File: src/rtl/pfa_seq_adder_ctrl.sv
// Multi-cycle adder: one SLICE-bit partial-full-adder slice reused over a WIDTH-bit word, LSB slice first.
// Optional subtract mode is enabled by defining PFA_SEQ_SUB_EN (adds the 'sub' input).
module pfa_seq_adder_ctrl #(
    parameter int WIDTH = 16,
    parameter int SLICE = 4
) (
    input  logic             clk,
    input  logic             rst,
    input  logic             start,
    input  logic [WIDTH-1:0] a,
    input  logic [WIDTH-1:0] b,
    input  logic             cin,
`ifdef PFA_SEQ_SUB_EN
    input  logic             sub,
`endif
    output logic             busy,
    output logic             done,
    output logic [WIDTH-1:0] sum,
    output logic             cout,
    output logic             ovf,
    output logic             zero,
    output logic             p_all
);

    localparam int NSLICE = WIDTH / SLICE;
    localparam int IDXW   = (NSLICE > 1) ? $clog2(NSLICE) : 1;
    localparam logic [IDXW-1:0] LAST_IDX = IDXW'(NSLICE - 1);

    typedef enum logic [1:0] {IDLE, RUN, DONE} state_t;

    state_t           state_reg, state_next;
    logic [WIDTH-1:0] a_reg, b_reg, sum_reg, sum_next;
    logic [IDXW-1:0]  idx_reg;
    logic             carry_reg, p_acc_reg;
    logic             cout_reg, ovf_reg, zero_reg, p_all_reg;

    logic [SLICE-1:0] sl_a, sl_b, sl_p, sl_g, sl_s;
    logic [SLICE:0]   c;
    logic             accept, last;
    logic [WIDTH-1:0] b_load;
    logic             c_load;

`ifdef PFA_SEQ_SUB_EN
    // Subtraction is a + ~b + 1; cout=1 then means no borrow.
    assign b_load = sub ? ~b : b;
    assign c_load = sub ? 1'b1 : cin;
`else
    assign b_load = b;
    assign c_load = cin;
`endif

    assign sl_a = a_reg[idx_reg*SLICE +: SLICE];
    assign sl_b = b_reg[idx_reg*SLICE +: SLICE];
    assign c[0] = carry_reg;

    generate
        for (genvar gi = 0; gi < SLICE; gi++) begin : g_pfa
            assign sl_p[gi]   = sl_a[gi] ^ sl_b[gi];
            assign sl_g[gi]   = sl_a[gi] & sl_b[gi];
            assign c[gi+1]    = sl_g[gi] | (sl_p[gi] & c[gi]);
            assign sl_s[gi]   = sl_p[gi] ^ c[gi];
        end
    endgenerate

    assign last = (idx_reg == LAST_IDX);

    always_comb begin
        sum_next = sum_reg;
        sum_next[idx_reg*SLICE +: SLICE] = sl_s;
    end

    always_comb begin
        state_next = state_reg;
        accept     = 1'b0;
        case (state_reg)
            IDLE: begin
                if (start) begin
                    accept     = 1'b1;
                    state_next = RUN;
                end
            end
            RUN: begin
                if (last) state_next = DONE;
            end
            DONE: begin
                accept     = start;
                state_next = start ? RUN : IDLE;
            end
            default: state_next = IDLE;
        endcase
    end

    always_ff @(posedge clk) begin
        if (rst) state_reg <= IDLE;
        else     state_reg <= state_next;
    end

    always_ff @(posedge clk) begin
        if (rst) begin
            a_reg     <= '0;
            b_reg     <= '0;
            sum_reg   <= '0;
            idx_reg   <= '0;
            carry_reg <= 1'b0;
            p_acc_reg <= 1'b0;
            cout_reg  <= 1'b0;
            ovf_reg   <= 1'b0;
            zero_reg  <= 1'b0;
            p_all_reg <= 1'b0;
        end else if (accept) begin
            a_reg     <= a;
            b_reg     <= b_load;
            idx_reg   <= '0;
            carry_reg <= c_load;
            p_acc_reg <= 1'b1;
        end else if (state_reg == RUN) begin
            sum_reg   <= sum_next;
            carry_reg <= c[SLICE];
            p_acc_reg <= p_acc_reg & (&sl_p);
            idx_reg   <= last ? '0 : idx_reg + 1'b1;
            // Flags only change on the final slice so they hold between operations.
            if (last) begin
                cout_reg  <= c[SLICE];
                ovf_reg   <= c[SLICE-1] ^ c[SLICE];
                p_all_reg <= p_acc_reg & (&sl_p);
                zero_reg  <= (sum_next == '0);
            end
        end
    end

    assign busy  = (state_reg == RUN);
    assign done  = (state_reg == DONE);
    assign sum   = sum_reg;
    assign cout  = cout_reg;
    assign ovf   = ovf_reg;
    assign zero  = zero_reg;
    assign p_all = p_all_reg;

endmodule
File: config.mk
export PLATFORM = asap7
export DESIGN_NAME = pfa_seq_adder_ctrl
export DESIGN_NICKNAME = d
export VERILOG_FILES = /design/src/rtl/pfa_seq_adder_ctrl.sv
export SDC_FILE = /design/constraint.sdc
export NUM_CORES = 1
export LEC_CHECK = 0
export ABC_AREA = 0
export BUFFER_PORTS_ARGS = -buffer_cell BUFx2_ASAP7_75t_R
export CAP_MARGIN = 20
export CORE_UTILIZATION = 55
export CORNER = BC
export DETAILED_ROUTE_END_ITERATION = 6
export PLACE_DENSITY_LB_ADDON = 0.08
export SYNTH_ARGS = -nofsm -noshare
export SYNTH_HDL_FRONTEND = slang
export SYNTH_SLANG_ARGS = --single-unit
File: constraint.sdc
# times in ps, capacitances in fF
create_clock -name clk -period 580 [get_ports clk]
set_input_delay 58 -clock clk [delete_from_list [all_inputs] [get_ports clk]]
set_output_delay 58 -clock clk [all_outputs]
set_load 5 [all_outputs]
==> metrics.csv, run 1 <==
metric,value,unit
status,"complete, no violations",
grt_max_degree,63,
die_x,10.83,um
cts_buffer_depth,2,
worstHoldPathCells,2,
drt_iter0_drc,112,
clockPowerShare,32.3,%
synth_seq_area_share,39.42,%
critPathMaxFanout,18,
synth_compound_gate_area_share,25.21,%
cts_hold_buf,0,
row_count,32,
drv_cap,0,
comb_power_share,23.8,%
dp_hpwl,545.6,um
clk_pin_slew_worst_paths,24,ps
max_slew.worst_pin.slew,207.2,ps
grt_util_all_layers,8.164,%
clock_latency,45,ps
rr_endpoint,zero,
sequentialPowerShare,43.9,%
syn_nets,366,
yosys.area_share.xor_xnor,2.650,%
synth_comb_area_leader,compound AO/OA/AOI/OAI gates,
netlist_area,42.91,sq um
hold_viol,0,
power.leakage,0.03218,uW
endpoint_kind,register,
vias,2892,
relSlewSlack,35.26,%
fmax,2199,MHz
cts_resized,0,
io_buffer_count,57,
start_util,56.42,%
synth.area.top_cells,"DFFHQNx1 (39%), OA211x2 (15%), NAND2x1 (10%)",
synth-adder-area-share,1.903,%
crit_arrival,492,ps
finalSetupViolations,0,
whs_endpoint,state_reg[0],
routabilityCongestion,0.5573,
power,388.7,uW
cts_buffers,9,
min_from,rst,
reg2reg_from,idx_reg[0],
synth_top_flop_cell,DFFHQNx1,
ys_async_sr_fraction,0,%
tns,0,ps
rrSetupSlack,125,ps
required,617,ps
diodes,0,
yosysMostFrequentCell,DFFHQNx1,
finalWirelength,758,um
synth_top_area_share,39.42,%
ioPinCount,58,
switchingPower,107.9,uW
hp-class,in2reg,
synth_cell_types,34,
ys_ff_latch,58,
cts_sinks,58,
crit_path_start_kind,register,
wire_per_inst,1.700,um
ys_top_cells_by_count,"DFFHQNx1 (58), OA211x2 (57), NAND2x1 (50), INVx1 (39), BUFx2 (14)",
timing.final.crit_share,78.42,%
synth_warnings,1,
ant_nets,0,
grt_first_pass_wirelength,1260,um
vias_per_cell,6.484,
first_global_vias,2781,
final_nets,418,
path_class,reg2reg,
powerDensity,7942,nW/um^2
clock-skew-final,4.783,ps
drv_slew,0,
synthCells,326,
internal-power,280.8,uW
yosys.area.top_type,DFFHQNx1,
cts_setup_buffers,0,
grt_overflow,0,
area_growth,14.07,%
drc,0,
avgSynthCellArea,0.1316,sq um
die_h,10.83,um
synthSimpleGateAreaFrac,20.46,%
layout-drive-gt1-share,46.34,%
root_buffer,BUFx2,
switching_share,27.77,%
cts_tree,built,
reg2regPathDepth,18,
rsz0062_at_grt,false,
min_period,454.8,ps
core_area,76.05,sq um
die-area,117.3,sq um
cts_max_level,3,
drt_first_pass_iters,4,
vdd_drop_max,1.661,mV
==> worst max-delay path: stages, from the launching register on <==
cell and delay (ps):
DFFHQNx1 79, BUFx3 35, NAND2x1 7, OA211x2 25
AO21x2 22, FAx1 18, INVx1 12, FAx1 17
INVx1 13, FAx1 24, INVx1 15, FAx1 29
BUFx3 22, AND4x1 23, AO21x1 11, OA211x2 19
AND5x2 29, AND5x1 28, OA21x2 16
==> cell type report <==
cell class	count	area [sq um]
Clock buffer	15	1.735
Fill cell	432	27.10
Inverter	42	1.881
Multi-Input combinational cell	203	21.61
Sequential cell	58	16.91
Tap cell	64	1.866
Timing Repair Buffer	64	4.943
==> placed cells by master, fill, tap and decap left out <==
cell	count
AND5x1	1
BUFx12f	1
DFFHQNx1	58
AND3x1	5
AOI21x1	3
NAND2x2	1
OR2x2	12
NAND2x1	49
OR3x1	4
INVx1	39
NOR2x1	7
BUFx3	6
AO22x1	4
OR2x4	1
FAx1	4
XOR2x2	4
BUFx2	68
BUFx12	4
AND2x2	10
OAI22x1	1
AND4x1	3
AO21x1	13
AO21x2	3
XNOR2x2	2
OA21x2	3
OA211x2	57
AND2x4	1
XNOR2x1	1
AO32x1	6
AND5x2	1
INVx2	3
OR4x1	1
OAI21x1	6
==> metrics by stage <==
stage | setup slack, ps | utilization (%) | hold WS [ps] | instances | instance area (sq um)
floorplan | 153.8 | - | 50.31 | 326 | 42.91
finish | 125.2 | 64.36 | 21.95 | 446 | 48.95
detailed placement | 121.4 | 61.73 | 45.84 | 430 | 46.95
CTS | 124.2 | 64.01 | 21.82 | 445 | 48.68
global placement | 129.3 | 61.73 | 46.07 | 430 | 46.95
global route | 110.2 | 64.36 | 18.23 | 446 | 48.95
==> metal layers <==
layer  vias to the layer above  wire [um]  track usage, %
M1                        1202          -               -
M2                        1509        306           17.94
M3                         142        356           15.43
M4                          39         61           3.143
M5                           0         33           3.611
M6                           0          0               0
M7                           -          0               0
==> how the worst max path moves through the flow <==
stage,startpoint,to,slack [ps],cells past startpoint
final,idx_reg[0],zero,125,18
after global routing,idx_reg[0],zero,110,18
after CTS,idx_reg[0],zero,124,18
after detailed placement,idx_reg[0],zero,121,18
after global placement,idx_reg[0],zero,129,18
after floorplan,idx_reg[0],zero,154,18
==> power by group through the flow <==
stage | Sequential [uW] | Combinational, uW | Clock (uW)
floorplan | 175 | 89.1 | 0
global placement | 177 | 91.5 | 0
detailed placement | 176 | 92.1 | 0
CTS | 171 | 92.3 | 126
global route | 171 | 96.4 | 131
finish | 171 | 92.4 | 126
==> cells by family after synthesis <==
family / after synthesis
buf+inv: 65
simple gates: 96
xor+xnor: 7
fa+ha+maj: 4
flops: 58
compound gates: 96
Power figures use the tool's default switching activity.
==> inputs of run 2 (changes only) <==
- clock period: 580 -> 453 ps (I/O delays scaled with it)
==> metrics.csv, run 2 (synthesis results as in run 1) <==
metric,value,unit,change
final_nets,419,,was 418
path_class,reg2reg,,unchanged
cts_tree,built,,unchanged
rrSetupSlack,38,ps,was 125 ps
cp-endpoint,zero,,unchanged
required,489,ps,was 617 ps
crit_path_start_kind,register,,unchanged
die-area,117.3,sq um,unchanged
diodes,0,,unchanged
vias_per_cell,6.801,,was 6.484
rr_endpoint,zero,,unchanged
io_buffer_count,57,,unchanged
status,"complete, no violations",,unchanged
cts_sinks,58,,unchanged
grt_util_all_layers,8.384,%,was 8.164%
worst_slack,38.43,ps,was 125.2 ps
cts_setup_buffers,0,,unchanged
grt_first_pass_wirelength,1293,um,was 1260 um
slowest_delay,67,ps,was 79 ps
first_global_vias,2907,,"was 2,781"
powerDensity,9644,nW/um^2,was 7942 nW/um^2
clock_latency,45,ps,about the same
hold_viol,0,,unchanged
cts_resized,0,,unchanged
area_growth,13.52,%,was 14.07%
wire_per_inst,1.752,um,was 1.700 um
grt_max_degree,63,,unchanged
reg2regPathDepth,16,,was 18
final_common_cell,BUFx2,,unchanged
reg2reg_from,idx_reg[0],,unchanged
m3WireLength,363,um,was 356 um
cts_buffers,9,,unchanged
dp_hpwl,554.8,um,was 545.6 um
row_count,32,,unchanged
dr_wl_m4,70,um,was 61 um
layout-drive-gt1-share,46.61,%,was 46.34%
grt_overflow,0,,unchanged
cp_slowest_cell,DFFHQNx1,,unchanged
drc,0,,unchanged
clock-skew-final,3.860,ps,was 4.783 ps
vias,3047,,"was 2,892"
top_layer_used,M5,,unchanged
die_x,10.83,um,unchanged
min_period,414.6,ps,was 454.8 ps
start_util,56.42,%,unchanged
finalWirelength,785,um,was 758 um
preCtsSetupSlack,35.72,ps,was 121.4 ps
startpoint,idx_reg[0],,unchanged
m2_length,312,um,was 306 um
crit_top_cell,FAx1,,unchanged
ioPinCount,58,,unchanged
relSlewSlack,31.94,%,was 35.26%
drt_iter0_drc,100,,was 112
final_util,64.05,%,was 64.36%
clk_pin_slew_worst_paths,21,ps,was 24 ps
die_h,10.83,um,unchanged
tns,0,ps,unchanged
rsz0062_at_grt,false,,unchanged
finalSetupViolations,0,,unchanged
fmax,2412,MHz,was 2199 MHz
ant_nets,0,,unchanged
cts_max_level,3,,unchanged
hp-class,in2reg,,unchanged
power,469.8,uW,was 388.7 uW
drt_first_pass_iters,3,,was 4
cts_buffer_depth,2,,unchanged
critPathMaxFanout,13,,was 18
layout_common_cells,"BUFx2 (69), DFFHQNx1 (58), OA211x2 (57), NAND2x1 (49), INVx1 (39)",,"was BUFx2 (68), DFFHQNx1 (58), OA211x2 (57), NAND2x1 (49), INVx1 (39)"
routabilityCongestion,0.5695,,was 0.5573
max_slew.worst_pin.slew,217.8,ps,was 207.2 ps
drv_slew,0,,unchanged
final_cells,448,,was 446
place_inst,431,,was 430
vdd_drop_max,1.967,mV,was 1.661 mV
endpoint_kind,register,,unchanged
crit_arrival,451,ps,was 492 ps
cts_hold_buf,0,,unchanged
timing.final.crit_share,91.52,%,was 78.42%
path_cells,INVx2 > OAI21x1 > AO21x2 > FAx1 > INVx1 > FAx1 > INVx1 > FAx1 > INVx1 > FAx1 > AND4x1 > AO21x1 > OA211x2 > AND5x2 > AND5x1 > OA21x2,,was BUFx3 > NAND2x1 > OA211x2 > AO21x2 > FAx1 > INVx1 > FAx1 > INVx1 > FAx1 > INVx1 > FAx1 > BUFx3 > AND4x1 > AO21x1 > OA211x2 > AND5x2 > AND5x1 > OA21x2
drv_cap,0,,unchanged
root_buffer,BUFx2,,unchanged
power.leakage,0.03189,uW,was 0.03218 uW
core_area,76.05,sq um,unchanged
run 2: routing by layer:
metal	global-route usage [%]	up-vias
M2	18.01	1646
M4	3.845	40
M3	15.74	156
M1	-	1205
M6	0	0
M7	0	-
M5	3.681	0
run 2: per-stage QoR:
stage / cell area (sq um) / hold WS [ps]
2_1_floorplan: 42.91 / 41.63
3_3_place_gp: 47.04 / 46.09
3_5_place_dp: 47.04 / 45.81
4_1_cts: 48.45 / 8.567
5_1_grt: 48.71 / 7.385
6_report: 48.71 / 9.272
run 2: worst min-delay path by stage:
stage	start	to	slack, ps	depth (start not counted)
5_1_grt	rst	state_reg[0]	7	2
3_5_place_dp	p_all	p_all	46	2
3_3_place_gp	p_all	p_all	46	2
2_1_floorplan	rst	state_reg[0]	42	1
4_1_cts	rst	state_reg[0]	9	2
6_report	rst	state_reg[0]	9	2
run 2: critical path: cells and delay by family (launching register included):
family / cells / cell delay (ps)
fa+ha+maj: 4 / 96
flops: 1 / 67
compound gates: 5 / 81
simple gates: 3 / 81
buf+inv: 4 / 80
run 2: area by class of cell:
type                    instances  area (sq um)
clock buffers                  15         1.341
clock inverters                 1       0.07290
multi-input cells             203         21.61
flip-flops and latches         58         16.91
inverters                      42         1.881
repair buffers                 65         5.030
fillers                       441         27.34
well taps                      64         1.866
run 2: power by group:
| group | switching, uW | internal [uW] |
|---|---|---|
| combinational | 59.2 | 60.9 |
| clock | 70.4 | 61.0 |
| sequential | 10.2 | 208 |
==> inputs of run 3 (changes only) <==
- CTS_BUF_LIST: default -> BUFx4_ASAP7_75t_R BUFx8_ASAP7_75t_R
==> metrics.csv, run 3 (synthesis results as in run 1) <==
metric,value,unit,change
cts_max_level,3,,unchanged
core_area,76.05,sq um,unchanged
root_buffer,BUFx4,,was BUFx2
die-area,117.3,sq um,unchanged
cts_hold_buf,0,,unchanged
final_common_cell,DFFHQNx1,,was BUFx2
crit_path_start_kind,register,,unchanged
drv_slew,0,,unchanged
layout_common_cells,"DFFHQNx1 (58), OA211x2 (57), BUFx2 (57), NAND2x1 (49), INVx1 (39)",,"was BUFx2 (69), DFFHQNx1 (58), OA211x2 (57), NAND2x1 (49), INVx1 (39)"
tns,0,ps,unchanged
min_period,414.7,ps,was 414.6 ps
cts_tree,built,,unchanged
hold_ws,10.15,ps,was 9.272 ps
layout-drive-gt1-share,46.61,%,unchanged
comb_power_share,24.3,%,was 25.6%
cts_setup_buffers,0,,unchanged
cts_resized,0,,unchanged
rsz0062_at_grt,false,,unchanged
clock_latency,45,ps,about the same
switchingPower,138.7,uW,was 139.8 uW
critPathMaxFanout,13,,unchanged
powerDensity,10060,nW/um^2,was 9644 nW/um^2
m2_length,311,um,was 312 um
drt_iter0_drc,112,,was 100
diodes,0,,unchanged
final_nets,419,,unchanged
grt_max_degree,63,,unchanged
ioPinCount,58,,unchanged
wire_per_inst,1.741,um,was 1.752 um
cts_buffers,9,,unchanged
rrSetupSlack,38,ps,about the same
die_x,10.83,um,unchanged
clk_pin_slew_worst_paths,14,ps,was 21 ps
drc,0,,unchanged
crit_arrival,452,ps,was 451 ps
cts_sinks,58,,unchanged
finalWirelength,780,um,was 785 um
m3WireLength,362,um,was 363 um
max_slew.worst_pin.slew,215.8,ps,was 217.8 ps
die_h,10.83,um,unchanged
drv_cap,0,,unchanged
timing.final.crit_share,91.55,%,was 91.52%
hold_viol,0,,unchanged
grt_first_pass_wirelength,1300,um,was 1293 um
row_count,32,,unchanged
fmax,2411,MHz,was 2412 MHz
grt_util_all_layers,8.443,%,was 8.384%
preCtsSetupSlack,35.72,ps,unchanged
status,"complete, no violations",,unchanged
final_util,64.44,%,was 64.05%
power,493.0,uW,was 469.8 uW
sequentialPowerShare,44.5,%,was 46.5%
area_growth,14.20,%,was 13.52%
start_util,56.42,%,unchanged
power.leakage,0.03221,uW,was 0.03189 uW
relSlewSlack,32.58,%,was 31.94%
vias,3024,,"was 3,047"
endpoint_kind,register,,unchanged
vdd_drop_max,1.996,mV,was 1.967 mV
hp-class,in2reg,,unchanged
cts_buffer_depth,2,,unchanged
dr_wl_m4,64,um,was 70 um
dp_hpwl,554.8,um,unchanged
drt_first_pass_iters,4,,was 3
grt_overflow,0,,unchanged
worst_slack,38.26,ps,was 38.43 ps
clock-skew-final,2.674,ps,was 3.860 ps
required,490,ps,was 489 ps
switching_share,28.14,%,was 29.77%
routabilityCongestion,0.5695,,unchanged
ant_nets,0,,unchanged
internal-power,354.2,uW,was 329.9 uW
clockPowerShare,31.1,%,was 28.0%
first_global_vias,2915,,"was 2,907"
path_class,reg2reg,,unchanged
finalSetupViolations,0,,unchanged
vias_per_cell,6.750,,was 6.801
io_buffer_count,57,,unchanged
==> run 3: routing by layer <==
layer / part of all wire, % / vias to the layer above / GRT usage (%)
M1: - / 1205 / -
M2: 40 / 1631 / 18.04
M3: 46 / 145 / 15.82
M4: 8.2 / 43 / 3.945
M5: 5.3 / 0 / 3.785
M6: 0 / 0 / 0
M7: 0 / - / 0
==> run 3: layout make-up <==
| type | instances | area (sq um) |
|---|---|---|
| fill | 439 | 27.05 |
| multi-input combinational | 203 | 21.61 |
| sequential | 58 | 16.91 |
| timing repair buffer | 65 | 5.030 |
| inverter | 42 | 1.881 |
| tap | 64 | 1.866 |
| clock buffer | 14 | 1.575 |
| clock inverter | 2 | 0.1312 |
==> run 3: power by group through the flow <==
stage | Combinational [uW] | Clock (uW) | Sequential, uW
after global placement | 118 | 0 | 226
after floorplan | 114 | 0 | 224
after CTS | 120 | 154 | 220
final | 120 | 154 | 219
after detailed placement | 119 | 0 | 226
after global routing | 125 | 161 | 220
==> run 3: worst max-delay path, stage by stage, from the launching register on <==
cell and delay [ps]:
DFFHQNx1 65, INVx2 39, OAI21x1 12, AO21x2 23, FAx1 18, INVx1 12
FAx1 17, INVx1 13, FAx1 24, INVx1 15, FAx1 38, AND4x1 25
AO21x1 11, OA211x2 20, AND5x2 28, AND5x1 27, OA21x2 16
==> run 3: path summary, 6_finish.rpt <==
kind / from / to / cells past startpoint
min: rst / state_reg[0] / 2
min reg2reg: p_all / p_all / 2
max: idx_reg[0] / zero / 16
max reg2reg: idx_reg[0] / zero / 16
==> run 3: per-stage QoR <==
step | area (sq um) | instances
3_3_place_gp | 47.04 | 431
4_1_cts | 48.74 | 447
5_1_grt | 49.00 | 448
6_report | 49.00 | 448
3_5_place_dp | 47.04 | 431
2_1_floorplan | 42.91 | 326
